[src/rtl/soc_reset_sequencer.sv]
// Purpose: board reset sequencer, PLL lock -> DDR3 reset release -> DDR3 init -> SoC reset release, plus timed PHY reset.
// Latency: 3 clocks pin-to-state (2-flop sync + state register); outputs registered from next state, same edge as state.
// Backpressure: none, free-running; `define RST_SEQ_WDOG_EN builds the DDR init watchdog and retry counter.
module soc_reset_sequencer #(
    parameter int DEBOUNCE_CYCLES     = 1000000,
    parameter int DDR_RST_CYCLES      = 10000,
    parameter int PHY_RST_CYCLES      = 500000,
    parameter int SOC_DELAY_CYCLES    = 1000,
    parameter int INIT_TIMEOUT_CYCLES = 50000000,
    parameter int CNT_W               = 26
) (
    input  logic       clk,
    input  logic       rstn,
    input  logic       key_in,
    input  logic       pll_lock,
    input  logic       ddr3_init_done,
    output logic       ddr3_rstn,
    output logic       phy_rstn,
    output logic       soc_rstn,
    output logic [2:0] seq_state,
    output logic [3:0] retry_cnt
);

    typedef enum logic [2:0] {
        S_WAIT_LOCK = 3'd0,
        S_DDR_RST   = 3'd1,
        S_DDR_INIT  = 3'd2,
        S_SOC_DLY   = 3'd3,
        S_RUN       = 3'd4
    } state_t;

    localparam logic [CNT_W-1:0] DB_LAST  = CNT_W'(DEBOUNCE_CYCLES - 1);
    localparam logic [CNT_W-1:0] DDR_LAST = CNT_W'(DDR_RST_CYCLES - 1);
    localparam logic [CNT_W-1:0] PHY_LAST = CNT_W'(PHY_RST_CYCLES - 1);
    localparam logic [CNT_W-1:0] SOC_LAST = CNT_W'(SOC_DELAY_CYCLES - 1);

    localparam int MAX_AB  = (DEBOUNCE_CYCLES > DDR_RST_CYCLES) ? DEBOUNCE_CYCLES : DDR_RST_CYCLES;
    localparam int MAX_CD  = (PHY_RST_CYCLES > SOC_DELAY_CYCLES) ? PHY_RST_CYCLES : SOC_DELAY_CYCLES;
    localparam int MAX_ABCD = (MAX_AB > MAX_CD) ? MAX_AB : MAX_CD;
    localparam int MAX_ALL = (MAX_ABCD > INIT_TIMEOUT_CYCLES) ? MAX_ABCD : INIT_TIMEOUT_CYCLES;

    // Every counter reload value (N-1) has to fit in CNT_W bits.
    if (longint'(MAX_ALL) > (longint'(1) << CNT_W)) begin : g_cnt_w_check
        $error("soc_reset_sequencer: CNT_W too narrow for configured cycle counts");
    end

    logic [1:0]       key_sync_q, key_sync_d;
    logic [1:0]       lock_sync_q, lock_sync_d;
    logic [1:0]       init_sync_q, init_sync_d;
    logic             key_db_q, key_db_d;
    logic [CNT_W-1:0] db_cnt_q, db_cnt_d;

    state_t           state_q, state_d;
    logic [CNT_W-1:0] cnt_q, cnt_d;
    logic [CNT_W-1:0] phy_cnt_q, phy_cnt_d;
    logic             phy_run_q, phy_run_d;
    logic             phy_done_q, phy_done_d;
    logic             ddr3_rstn_q, ddr3_rstn_d;
    logic             phy_rstn_q, phy_rstn_d;
    logic             soc_rstn_q, soc_rstn_d;

    logic key_s, lock_s, init_s;

    assign key_s  = key_sync_q[1];
    assign lock_s = lock_sync_q[1];
    assign init_s = init_sync_q[1];

    // Synchronizer shift and key debounce: filtered key follows key_s only after a full stable window.
    always_comb begin
        key_sync_d  = {key_sync_q[0], key_in};
        lock_sync_d = {lock_sync_q[0], pll_lock};
        init_sync_d = {init_sync_q[0], ddr3_init_done};
        key_db_d    = key_db_q;
        db_cnt_d    = '0;
        if (key_s != key_db_q) begin
            if (db_cnt_q == DB_LAST) begin
                key_db_d = key_s;
            end else begin
                db_cnt_d = db_cnt_q + 1'b1;
            end
        end
    end

    // Input synchronizers and debounce state; key filter resets to released (1).
    always_ff @(posedge clk) begin
        if (!rstn) begin
            key_sync_q  <= 2'b11;
            lock_sync_q <= 2'b00;
            init_sync_q <= 2'b00;
            key_db_q    <= 1'b1;
            db_cnt_q    <= '0;
        end else begin
            key_sync_q  <= key_sync_d;
            lock_sync_q <= lock_sync_d;
            init_sync_q <= init_sync_d;
            key_db_q    <= key_db_d;
            db_cnt_q    <= db_cnt_d;
        end
    end

`ifdef RST_SEQ_WDOG_EN
    localparam logic [CNT_W-1:0] INIT_LAST = CNT_W'(INIT_TIMEOUT_CYCLES - 1);
    logic [3:0] retry_q, retry_d;
`endif

    // Next state, timed-state counter, PHY reset timer and output decode from the next state.
    always_comb begin
        state_d = state_q;
        case (state_q)
            S_WAIT_LOCK: if (lock_s && key_db_q) state_d = S_DDR_RST;
            S_DDR_RST:   if (cnt_q == '0) state_d = S_DDR_INIT;
            S_DDR_INIT: begin
                if (init_s) begin
                    state_d = S_SOC_DLY;
                end
`ifdef RST_SEQ_WDOG_EN
                else if (cnt_q == '0) begin
                    state_d = S_DDR_RST;
                end
`endif
            end
            S_SOC_DLY: begin
                if (!init_s) state_d = S_DDR_INIT;
                else if (cnt_q == '0) state_d = S_RUN;
            end
            S_RUN:       if (!init_s) state_d = S_DDR_INIT;
            default:     state_d = S_WAIT_LOCK;
        endcase
        // Lost lock or a pressed key pulls everything back, overriding the normal flow.
        if ((state_q != S_WAIT_LOCK) && (!lock_s || !key_db_q)) state_d = S_WAIT_LOCK;

        // Shared down-counter: reload N-1 on entry, the state exits on the cycle it reads 0.
        cnt_d = (cnt_q != '0) ? cnt_q - 1'b1 : cnt_q;
        if (state_d != state_q) begin
            case (state_d)
                S_DDR_RST:  cnt_d = DDR_LAST;
                S_SOC_DLY:  cnt_d = SOC_LAST;
`ifdef RST_SEQ_WDOG_EN
                S_DDR_INIT: cnt_d = INIT_LAST;
`endif
                default:    cnt_d = '0;
            endcase
        end

`ifdef RST_SEQ_WDOG_EN
        retry_d = retry_q;
        if ((state_q == S_DDR_INIT) && (state_d == S_DDR_RST) && (retry_q != 4'hF)) begin
            retry_d = retry_q + 1'b1;
        end
`endif

        // PHY timer starts when the sequence leaves S_WAIT_LOCK and is wiped on every return to it.
        phy_cnt_d  = phy_cnt_q;
        phy_run_d  = phy_run_q;
        phy_done_d = phy_done_q;
        if ((state_q == S_WAIT_LOCK) && (state_d != S_WAIT_LOCK)) begin
            phy_cnt_d  = PHY_LAST;
            phy_run_d  = 1'b1;
            phy_done_d = 1'b0;
        end else if (state_d == S_WAIT_LOCK) begin
            phy_cnt_d  = '0;
            phy_run_d  = 1'b0;
            phy_done_d = 1'b0;
        end else if (phy_run_q) begin
            if (phy_cnt_q == '0) begin
                phy_run_d  = 1'b0;
                phy_done_d = 1'b1;
            end else begin
                phy_cnt_d = phy_cnt_q - 1'b1;
            end
        end

        ddr3_rstn_d = (state_d == S_DDR_INIT) || (state_d == S_SOC_DLY) || (state_d == S_RUN);
        soc_rstn_d  = (state_d == S_RUN);
        phy_rstn_d  = phy_done_q && (state_d != S_WAIT_LOCK);
    end

    // Sequencer FSM with registered outputs.
    always_ff @(posedge clk) begin
        if (!rstn) begin
            state_q     <= S_WAIT_LOCK;
            cnt_q       <= '0;
            phy_cnt_q   <= '0;
            phy_run_q   <= 1'b0;
            phy_done_q  <= 1'b0;
            ddr3_rstn_q <= 1'b0;
            phy_rstn_q  <= 1'b0;
            soc_rstn_q  <= 1'b0;
`ifdef RST_SEQ_WDOG_EN
            retry_q     <= 4'd0;
`endif
        end else begin
            state_q     <= state_d;
            cnt_q       <= cnt_d;
            phy_cnt_q   <= phy_cnt_d;
            phy_run_q   <= phy_run_d;
            phy_done_q  <= phy_done_d;
            ddr3_rstn_q <= ddr3_rstn_d;
            phy_rstn_q  <= phy_rstn_d;
            soc_rstn_q  <= soc_rstn_d;
`ifdef RST_SEQ_WDOG_EN
            retry_q     <= retry_d;
`endif
        end
    end

    assign ddr3_rstn = ddr3_rstn_q;
    assign phy_rstn  = phy_rstn_q;
    assign soc_rstn  = soc_rstn_q;
    assign seq_state = state_q;
`ifdef RST_SEQ_WDOG_EN
    assign retry_cnt = retry_q;
`else
    assign retry_cnt = 4'd0;
`endif

endmodule

[config.mk]
export PLATFORM = asap7
export DESIGN_NAME = soc_reset_sequencer
export DESIGN_NICKNAME = d
export VERILOG_FILES = /design/src/rtl/soc_reset_sequencer.sv
export SDC_FILE = /design/constraint.sdc
export NUM_CORES = 1
export LEC_CHECK = 0
export BUFFER_PORTS_ARGS = -buffer_cell BUFx4_ASAP7_75t_R
export CELL_PAD_IN_SITES_DETAIL_PLACEMENT = 0
export CELL_PAD_IN_SITES_GLOBAL_PLACEMENT = 1
export CORE_MARGIN = 2.5
export CORE_UTILIZATION = 46
export CORNER = TC
export DETAILED_ROUTE_END_ITERATION = 10
export PLACE_DENSITY = 0.76
export SYNTH_ARGS = -nofsm -noshare
export SYNTH_HDL_FRONTEND = slang
export SYNTH_SLANG_ARGS = --single-unit
[constraint.sdc]
# times in ps, capacitances in fF
create_clock -name clk -period 365 [get_ports clk]
set_input_delay 36.5 -clock clk [delete_from_list [all_inputs] [get_ports clk]]
set_output_delay 36.5 -clock clk [all_outputs]
set_load 1 [all_outputs]
==> flow_metrics.env, run 1 <==
export IMPL_die_x_um=17.0
export IMPL_final_common_cell="DFFHQNx1"
export IMPL_via_per_inst=7.00
export IMPL_globalRoute_totalOverflow=0
export IMPL_max_vdd_ir_drop_uv=3780
export IMPL_clk_path_buf_depth=2
export IMPL_worstHoldPathType="in -> reg"
export IMPL_worst_slew_pin_slew_ps=88.6
export IMPL_finalPower_mw=1.05
export IMPL_critical_path_arrival_ps=408
export IMPL_finish_cell_count_without_fillers=623
export IMPL_layout_area_seq_um2=26.8
export IMPL_cts_htree_levels=3
export IMPL_place_congestion=0.518
export IMPL_number_of_inserted_diodes=0
export IMPL_cts_resized_gates=0
export IMPL_wirelength_um=1120
export IMPL_rsz_0062_raised_after_global_routing="no"
export IMPL_detailed_place_hpwl_um=812
export IMPL_first_pass_grt_wire_length_um=1820
export IMPL_clk_latency_ps=67
export IMPL_pwr_density_cell_nw_per_um2=14000
export IMPL_post_route_period_util_pct=95.9
export IMPL_worstPathMaxFanout=3
export IMPL_timing_final_max_slew_violations=0
export IMPL_path_delay_family="simple AND/OR/NAND/NOR gates"
export IMPL_type_of_element_capturing_the_critical_path="flop"
export IMPL_synthTopCellsByArea="DFFHQNx1 41%, AND3x1 8.0%, XNOR2x2 6.1%, AND2x2 5.8%, NAND2x1 4.4%"
export IMPL_result_of_the_run="finished clean"
export IMPL_initial_core_util_pct=47.7
export IMPL_synth_area_per_cell_um2=0.137
export IMPL_dominant_cell_type_by_area_after_synthesis="DFFHQNx1"
export IMPL_cts_clk_slew_worst_paths_ps=29
export IMPL_yosysTopAreaCellShare_pct=40.7
export IMPL_postRouteAntennaNets=0
export IMPL_m3RoutedLength_um=548
export IMPL_core_area_um2=138
export IMPL_hold_ws_ps=5.80
export IMPL_port_buffers=10
export IMPL_critical_path_startpoint_type="flop"
export IMPL_floorplan_row_count=43
export IMPL_mostFrequentLayoutCells="92 x DFFHQNx1, 60 x AND3x1, 46 x BUFx3"
export IMPL_grt_usage_pct=4.78
export IMPL_numPlacedInstances=603
export IMPL_postCtsSetupRepairBufs=0
export IMPL_max_cap_viol_count=0
export IMPL_post_synth_inst_count=479
export IMPL_ys_warnings_count=1
export IMPL_drive_above_1_share_pct=39.1
export IMPL_sequence_of_cells_on_the_critical_path="OR5x1, OR5x1, OR3x2, OR5x1, OR3x1, XOR2x2, AND2x4"
export IMPL_cp_data_required_time_ps=423
export IMPL_setup_violations_final=0
export IMPL_total_leakage_power_nw=74.9
export IMPL_dieHeight_um=17.0
export IMPL_area_of_the_die_um2=288
export IMPL_drt_pass1_iterations=3
export IMPL_cts_inserted_buffers=9
export IMPL_detail_route_iter0_violations=75
export IMPL_final_design_utilization_pct=54.1
export IMPL_route_layer_m2_wl_um=468
export IMPL_drt_drc_violations_left=0
export IMPL_critical_setup_path_kind="reg -> reg"
export IMPL_final_net_count=537
export IMPL_areaGrowthSynthToFinish_pct=13.3
export IMPL_relSlewSlack_pct=72.3
export IMPL_clock_root_buffer="BUFx4"
export IMPL_critical_path_n_buffers_inverters=0
export IMPL_synth_lib_cells_used_distinct=31
export IMPL_wl_m4_um=77
export IMPL_fin_crit_ps=350
export IMPL_fmaxAchievable_mhz=2860
export IMPL_count_of_fill_cells_added_during_filler_insertion=685
export IMPL_vias=4359
export IMPL_sequential_share_of_the_synthesized_area_pct=40.7
export IMPL_tritoncts="done"
export IMPL_timing_hold_violations_final=0
export IMPL_cts_sinks=92
export IMPL_area_used_by_multi_input_combinational_logic_um2=36.4
export IMPL_ys_seq_elements=92
export IMPL_post_synth_instance_area_um2=65.9
export IMPL_num_io_pins=15
export IMPL_largest_incremental_delay_on_the_critical_path_ps=64
export IMPL_cp_common_cell="OR5x1"
export IMPL_crit_slowest_cell="DFFHQNx1"
export IMPL_average_wire_per_cell_in_the_routed_design_um=1.80
export IMPL_grt_pass1_vias=4121
export IMPL_largest_net_degree_at_the_start_of_global_routing=34
export IMPL_finClkSkew_ps=4.90
[cell type report]
class	count	area share, %
multi-input combinational	340	48.7
sequential	92	36.0
timing repair buffer	61	7.44
tap	86	3.36
clock buffer	13	2.52
inverter	24	1.41
clock inverter	3	0.352
tie	4	0.234
[logic make-up (layout without fill, tap and decap cells)]
| kind of cell | Yosys count | after routing | share of synthesized area, % |
|---|---|---|---|
| buffers and inverters | 47 | 101 | 4.16 |
| xor gates and xnor gates | 33 | 33 | 8.04 |
| AOI/OAI and AO/OA | 92 | 93 | 16.9 |
| and+or+nand+nor | 214 | 214 | 30.1 |
| other | 1 | 4 | 0.0664 |
| DFF | 92 | 92 | 40.7 |
[stage by stage]
stage / setup WS (ps) / cell area (µm²) / setup TNS, ps
floorplan: -35.6 / 66.0 / -40.0
global placement: 19.8 / 72.2 / 0
detailed placement: 14.2 / 72.2 / 0
CTS: 9.42 / 74.5 / 0
global route: 8.10 / 74.6 / 0
finish: 15.1 / 74.6 / 0
[registers in the layout, indices dropped and copies added (netlist names), 2 cells and up]
name         cells
cnt_q           26
db_cnt_q        26
lock_sync_q      2
init_sync_q      2
seq_state        3
key_sync_q       2
phy_cnt_q       26
[final timing paths]
check / startpoint / end / slack, ps / cells after the start
max: db_cnt_q[3] / db_cnt_q[25] / 15 / 7
min: rstn / key_sync_q[1] / 6 / 2
max reg2reg: db_cnt_q[3] / db_cnt_q[25] / 15 / 7
min reg2reg: key_sync_q[0] / key_sync_q[1] / 45 / 1
[cells in the mapped netlist (all sizes together)]
| cell type | count |
|---|---|
| OAI21 | 8 |
| OA22 | 1 |
| INV | 24 |
| OA211 | 21 |
| NAND2 | 33 |
| AND4 | 20 |
| OR5 | 3 |
| NAND3 | 4 |
| OA21 | 13 |
| AO211 | 5 |
| AO31 | 1 |
| DFFHQN | 92 |
| AO32 | 5 |
| AOI221 | 5 |
| BUF | 23 |
| NOR3 | 1 |
| AND2 | 45 |
| TIELO | 1 |
| OR2 | 12 |
| OR3 | 14 |
| AOI21 | 8 |
| XOR2 | 8 |
| NOR2 | 11 |
| AOI211 | 2 |
| AO21 | 23 |
| XNOR2 | 25 |
| AND3 | 60 |
| OR4 | 3 |
| AND5 | 8 |
[timing repair]
| action | in CTS | in global routing |
|---|---|---|
| endpoints found under the hold margin | 3 | 0 |
| hold buffers | 3 | 0 |
| endpoints found under the setup margin | 0 | 8 |
[metal layers]
layer	track usage, %	share of wire [%]	vias to the layer above
M1	-	-	1796
M2	10.3	42	2385
M3	9.56	49	153
M4	1.99	6.9	25
M5	1.31	2.5	0
M6	0	0	0
M7	0	0	-
[power breakdown]
| part | internal [mW] | leakage [nW] | switching (mW) |
|---|---|---|---|
| logic | 0.263 | 51.8 | 0.192 |
| clock network | 0.104 | 2.85 | 0.105 |
| registers | 0.359 | 20.3 | 0.0228 |
No activity file was read; power rests on OpenSTA's default activity.
==> run 2, diff against run 1 <==
Settings changed: RECOVER_POWER set to 100.
==> run 2 against run 1 <==
Effect of this change: fmax decreased by 1.1%; non-clock buffer count unchanged; clock skew increased by 0.33 ps; first-iteration DRC count increased by 1.3%; largest cell class unchanged; core utilization decreased by 0.20 points; routed wire length increased by 0.18%; sequential power about the same; combinational power decreased by 1%; total power decreased by 0.49%.
==> flow_metrics.env, run 2 (same netlist as run 1, synthesis figures left out) <==
export IMPL_fmaxAchievable_mhz=2830
export IMPL_m3RoutedLength_um=549
export IMPL_swShare_pct=30.7
export IMPL_area_of_the_die_um2=288
export IMPL_postCtsSetupRepairBufs=0
export IMPL_detail_route_iter0_violations=76
export IMPL_timing_final_max_slew_violations=0
export IMPL_port_buffers=10
export IMPL_critical_path_depth=8
export IMPL_critical_path_reg2reg_endpoint="phy_cnt_q[16]"
export IMPL_grt_usage_pct=4.78
export IMPL_placed_standard_cell_area_um2=72.2
export IMPL_timing_hold_violations_final=0
export IMPL_dieHeight_um=17.0
export IMPL_postRouteAntennaNets=0
export IMPL_place_ws_ps=14.2
export IMPL_layout_area_seq_um2=26.8
export IMPL_finalPower_mw=1.04
export IMPL_cts_inserted_buffers=9
export IMPL_finClkSkew_ps=5.24
export IMPL_critical_path_n_buffers_inverters=2
export IMPL_p_switching_uw=319
export IMPL_pwr_density_cell_nw_per_um2=14000
export IMPL_cp_common_cell="AND5x1"
export IMPL_post_route_period_util_pct=96.9
export IMPL_cts_clk_slew_worst_paths_ps=30
export IMPL_drt_drc_violations_left=0
export IMPL_rr_worst_depth=8
export IMPL_clk_latency_ps=67
export IMPL_drive_above_1_share_pct=39.1
export IMPL_final_net_count=537
export IMPL_globalRoute_totalOverflow=0
export IMPL_sequence_of_cells_on_the_critical_path="AND5x1, AND5x1, BUFx2, AO31x2, NAND2x1, BUFx3, AO21x1, OA211x2"
export IMPL_max_vdd_ir_drop_uv=3780
export IMPL_critical_path_arrival_ps=416
export IMPL_worst_slew_pin_slew_ps=120
export IMPL_fin_crit_ps=354
export IMPL_result_of_the_run="finished clean"
export IMPL_cp_data_required_time_ps=427
export IMPL_clock_root_buffer="BUFx4"
export IMPL_cts_htree_levels=3
export IMPL_number_of_inserted_diodes=0
export IMPL_critical_path_endpoint="phy_cnt_q[16]"
export IMPL_final_cell_area_um2=74.3
export IMPL_drt_pass1_iterations=2
export IMPL_type_of_element_capturing_the_critical_path="flop"
export IMPL_seq_power_share_pct=36.7
export IMPL_critical_setup_path_kind="reg -> reg"
export IMPL_clk_path_buf_depth=2
export IMPL_largest_incremental_delay_on_the_critical_path_ps=62
export IMPL_first_pass_grt_wire_length_um=1820
export IMPL_largest_net_degree_at_the_start_of_global_routing=34
export IMPL_critical_path_startpoint="phy_cnt_q[2]"
export IMPL_power_share_clock_pct=20.1
export IMPL_initial_core_util_pct=47.7
export IMPL_crit_slowest_cell="DFFHQNx1"
export IMPL_num_io_pins=15
export IMPL_via_per_inst=7.03
export IMPL_tritoncts="done"
export IMPL_power_frac_comb_pct=43.2
export IMPL_vias=4379
export IMPL_areaGrowthSynthToFinish_pct=12.9
export IMPL_worstPathMaxFanout=5
export IMPL_final_common_cell="DFFHQNx1"
export IMPL_grt_pass1_vias=4121
export IMPL_setup_violations_final=0
export IMPL_cts_sinks=92
export IMPL_route_layer_m2_wl_um=470
export IMPL_count_of_fill_cells_added_during_filler_insertion=690
export IMPL_wirelength_um=1130
export IMPL_total_leakage_power_nw=73.9
export IMPL_timing_rr_start="phy_cnt_q[2]"
export IMPL_largestRegisters="cnt_q (26), db_cnt_q (26), phy_cnt_q (26)"
export IMPL_rsz_0062_raised_after_global_routing="no"
export IMPL_core_area_um2=138
export IMPL_power_report_internal_total_uw=721
export IMPL_place_congestion=0.518
export IMPL_detailed_place_hpwl_um=812
export IMPL_die_x_um=17.0
export IMPL_worstHoldPathCells=3
export IMPL_path_delay_family="simple AND/OR/NAND/NOR gates"
export IMPL_final_design_utilization_pct=53.9
export IMPL_relSlewSlack_pct=62.4
export IMPL_average_wire_per_cell_in_the_routed_design_um=1.81
export IMPL_area_used_by_multi_input_combinational_logic_um2=36.4
export IMPL_flop_to_flop_setup_slack_ps=11
export IMPL_critical_path_startpoint_type="flop"
export IMPL_mostFrequentLayoutCells="92 x DFFHQNx1, 60 x AND3x1, 44 x AND2x2"
export IMPL_floorplan_row_count=43
export IMPL_worstHoldPathType="in -> reg"
export IMPL_wl_m4_um=75
export IMPL_max_cap_viol_count=0
export IMPL_timing_final_ws_setup_ps=11.2
## run 2: final cells by class
| cell class | count | area share (%) |
|---|---|---|
| clock buffers | 13 | 2.53 |
| clock inverters | 3 | 0.353 |
| inverters | 24 | 1.41 |
| multi-input cells | 340 | 48.9 |
| flip-flops and latches | 92 | 36.1 |
| well taps | 86 | 3.37 |
| tie cells | 4 | 0.235 |
| repair buffers | 61 | 7.10 |
## run 2: through the flow
step	hold WS [ps]	std cells	setup TNS, ps
final	8.98	623	0
after global routing	4.56	623	0
after CTS	4.37	622	0
after detailed placement	46.3	603	0
after global placement	46.7	603	0
after floorplan	40.6	482	-40.0
## run 2: timing repair
item	CTS	global route
gates resized for setup	0	0
hold buffers	3	0
endpoints found under the setup margin	0	8
hold endpoints to repair	3	0
## run 2: how the worst min path moves through the flow
stage / from / end
after floorplan: rstn / seq_state[2]
after detailed placement: key_sync_q[0] / key_sync_q[1]
after global routing: ddr3_init_done / init_sync_q[0]
after CTS: rstn / key_sync_q[1]
final: pll_lock / lock_sync_q[0]
after global placement: key_sync_q[0] / key_sync_q[1]
## run 2: metal layers
metal / share of wire (%) / track usage, % / vias up
M7: 0 / 0 / -
M1: - / - / 1796
M4: 6.7 / 1.99 / 28
M3: 49 / 9.56 / 155
M6: 0 / 0 / 0
M2: 42 / 10.3 / 2400
M5: 2.6 / 1.31 / 0
## run 2: power by group through the flow
| stage | Sequential [mW] | Combinational [mW] | Clock (mW) |
|---|---|---|---|
| 4_1_cts | 0.382 | 0.452 | 0.212 |
| 5_1_grt | 0.384 | 0.468 | 0.222 |
| 3_5_place_dp | 0.396 | 0.450 | 0 |
| 2_1_floorplan | 0.404 | 0.356 | 0 |
| 3_3_place_gp | 0.395 | 0.447 | 0 |
| 6_report | 0.382 | 0.450 | 0.209 |
## run 2: worst register-to-register path: stages, from the launching register on
cell	delay (ps)
DFFHQNx1	62
AND5x1	51
AND5x1	57
BUFx2	34
AO31x2	33
NAND2x1	27
BUFx3	30
AO21x1	22
OA211x2	36
==> run 3, diff against run 2 <==
Settings changed: CELL_PAD_IN_SITES_GLOBAL_PLACEMENT 1 to 2, CORE_UTILIZATION 46 to 38, PLACE_DENSITY 0.76 to 0.75.
==> run 3 against run 2 <==
Effect of this change: combinational power decreased by 4%; core utilization decreased by 10 points; sequential share of layout area increased by 0.21 points; sequential cell count unchanged; first-iteration DRC count increased by 30%; clock skew decreased by 0.11 ps; non-clock buffer count decreased by 5.
==> flow_metrics.env, run 3 (same netlist as run 1, synthesis figures left out) <==
export IMPL_place_congestion=0.532
export IMPL_numPlacedInstances=607
export IMPL_finish_cell_count_without_fillers=627
export IMPL_rsz_0062_raised_after_global_routing="no"
export IMPL_number_of_inserted_diodes=0
export IMPL_timing_final_max_slew_violations=0
export IMPL_max_vdd_ir_drop_uv=4400
export IMPL_clk_path_buf_depth=2
export IMPL_final_setup_tns_ps=0
export IMPL_cts_inserted_buffers=9
export IMPL_drt_drc_violations_left=0
export IMPL_tritoncts="done"
export IMPL_largest_net_degree_at_the_start_of_global_routing=34
export IMPL_power_report_internal_total_uw=704
export IMPL_cp_data_required_time_ps=427
export IMPL_detailed_place_hpwl_um=810
export IMPL_final_design_utilization_pct=43.5
export IMPL_timing_final_ws_setup_ps=15.4
export IMPL_setup_violations_final=0
export IMPL_place_ws_ps=13.4
export IMPL_largestRegisters="cnt_q (26), db_cnt_q (26), phy_cnt_q (26)"
export IMPL_via_per_inst=6.78
export IMPL_first_pass_grt_wire_length_um=1850
export IMPL_postRouteAntennaNets=0
export IMPL_fmaxAchievable_mhz=2860
export IMPL_grt_usage_pct=4.25
export IMPL_final_cell_area_um2=73.9
export IMPL_vias=4250
export IMPL_area_of_the_die_um2=330
export IMPL_core_area_um2=170
export IMPL_worstHoldPathType="in -> reg"
export IMPL_final_common_cell="DFFHQNx1"
export IMPL_drt_pass1_iterations=2
export IMPL_clock_root_buffer="BUFx4"
export IMPL_worst_slew_pin_slew_ps=127
export IMPL_initial_core_util_pct=38.7
export IMPL_swShare_pct=30.7
export IMPL_p_switching_uw=311
export IMPL_finClkSkew_ps=5.12
export IMPL_clk_latency_ps=66
export IMPL_hold_ws_ps=10.7
export IMPL_dieHeight_um=18.2
export IMPL_placed_standard_cell_area_um2=71.9
export IMPL_grt_pass1_vias=4066
export IMPL_cts_sinks=92
export IMPL_worstPathMaxFanout=5
export IMPL_cts_clk_slew_worst_paths_ps=28
export IMPL_areaGrowthSynthToFinish_pct=12.2
export IMPL_post_route_period_util_pct=95.8
export IMPL_die_x_um=18.2
export IMPL_critical_setup_path_kind="reg -> reg"
export IMPL_critical_path_arrival_ps=411
export IMPL_port_buffers=10
export IMPL_timing_hold_violations_final=0
export IMPL_cts_htree_levels=3
export IMPL_finalPower_mw=1.02
export IMPL_result_of_the_run="finished clean"
export IMPL_seq_power_share_pct=37.9
export IMPL_power_frac_comb_pct=42.7
export IMPL_type_of_element_capturing_the_critical_path="flop"
export IMPL_num_io_pins=15
export IMPL_floorplan_row_count=48
export IMPL_average_wire_per_cell_in_the_routed_design_um=1.77
export IMPL_detail_route_iter0_violations=99
export IMPL_pwr_density_cell_nw_per_um2=13700
export IMPL_mostFrequentLayoutCells="92 x DFFHQNx1, 60 x AND3x1, 44 x AND2x2"
export IMPL_wirelength_um=1110
export IMPL_power_share_clock_pct=19.3
export IMPL_drive_above_1_share_pct=38.4
export IMPL_max_cap_viol_count=0
export IMPL_globalRoute_totalOverflow=0
export IMPL_total_leakage_power_nw=72.4
export IMPL_final_net_count=531
export IMPL_relSlewSlack_pct=60.3
export IMPL_cts_resized_gates=0
export IMPL_critical_path_startpoint_type="flop"
export IMPL_fin_crit_ps=350
## run 3: per-layer routing
layer	wire length, µm	up-vias	global-route usage [%]
M7	0	-	0
M6	0	0	0
M5	28	0	1.48
M4	55	27	1.21
M3	516	106	7.94
M2	512	2335	10.1
M1	-	1782	-
## run 3: power groups by stage
| stage | clock network (mW) | logic (mW) | registers (mW) |
|---|---|---|---|
| floorplan | 0 | 0.356 | 0.404 |
| global placement | 0 | 0.435 | 0.399 |
| detailed placement | 0 | 0.435 | 0.399 |
| CTS | 0.200 | 0.438 | 0.385 |
| global route | 0.210 | 0.455 | 0.387 |
| finish | 0.196 | 0.434 | 0.385 |
## run 3: final cells by class
cell class	count	area [µm²]
Sequential cell	92	26.8
Fill cell	826	96.1
Tie cell	4	0.175
Clock buffer	14	1.82
Multi-Input combinational cell	339	36.3
Tap cell	96	2.80
Timing Repair Buffer	56	4.84
Clock inverter	2	0.146
Inverter	24	1.05
## run 3: final timing paths
| kind | start | end | slack, ps | cells after the start |
|---|---|---|---|---|
| worst min-delay path | pll_lock | lock_sync_q[0] | 11 | 3 |
| worst max register to register | cnt_q[5] | cnt_q[13] | 15 | 9 |
| worst min register to register | key_sync_q[0] | key_sync_q[1] | 46 | 1 |
| worst max-delay path | cnt_q[5] | cnt_q[13] | 15 | 9 |
## run 3: repair_timing
item | 4_1_cts | 5_1_grt
endpoints found under the setup margin | 0 | 5
hold buffers | 3 | 0
setup buffers | 0 | 1
endpoints found under the hold margin | 3 | 0
## run 3: critical path, stage by stage, from the launching register on
cell and delay (ps):
DFFHQNx1 64, AND4x1 48, AND2x2 29, AND4x1 38, AO32x1 30, BUFx3 24, AOI21x1 14, BUFx2 27
OA211x2 37, OA211x2 34
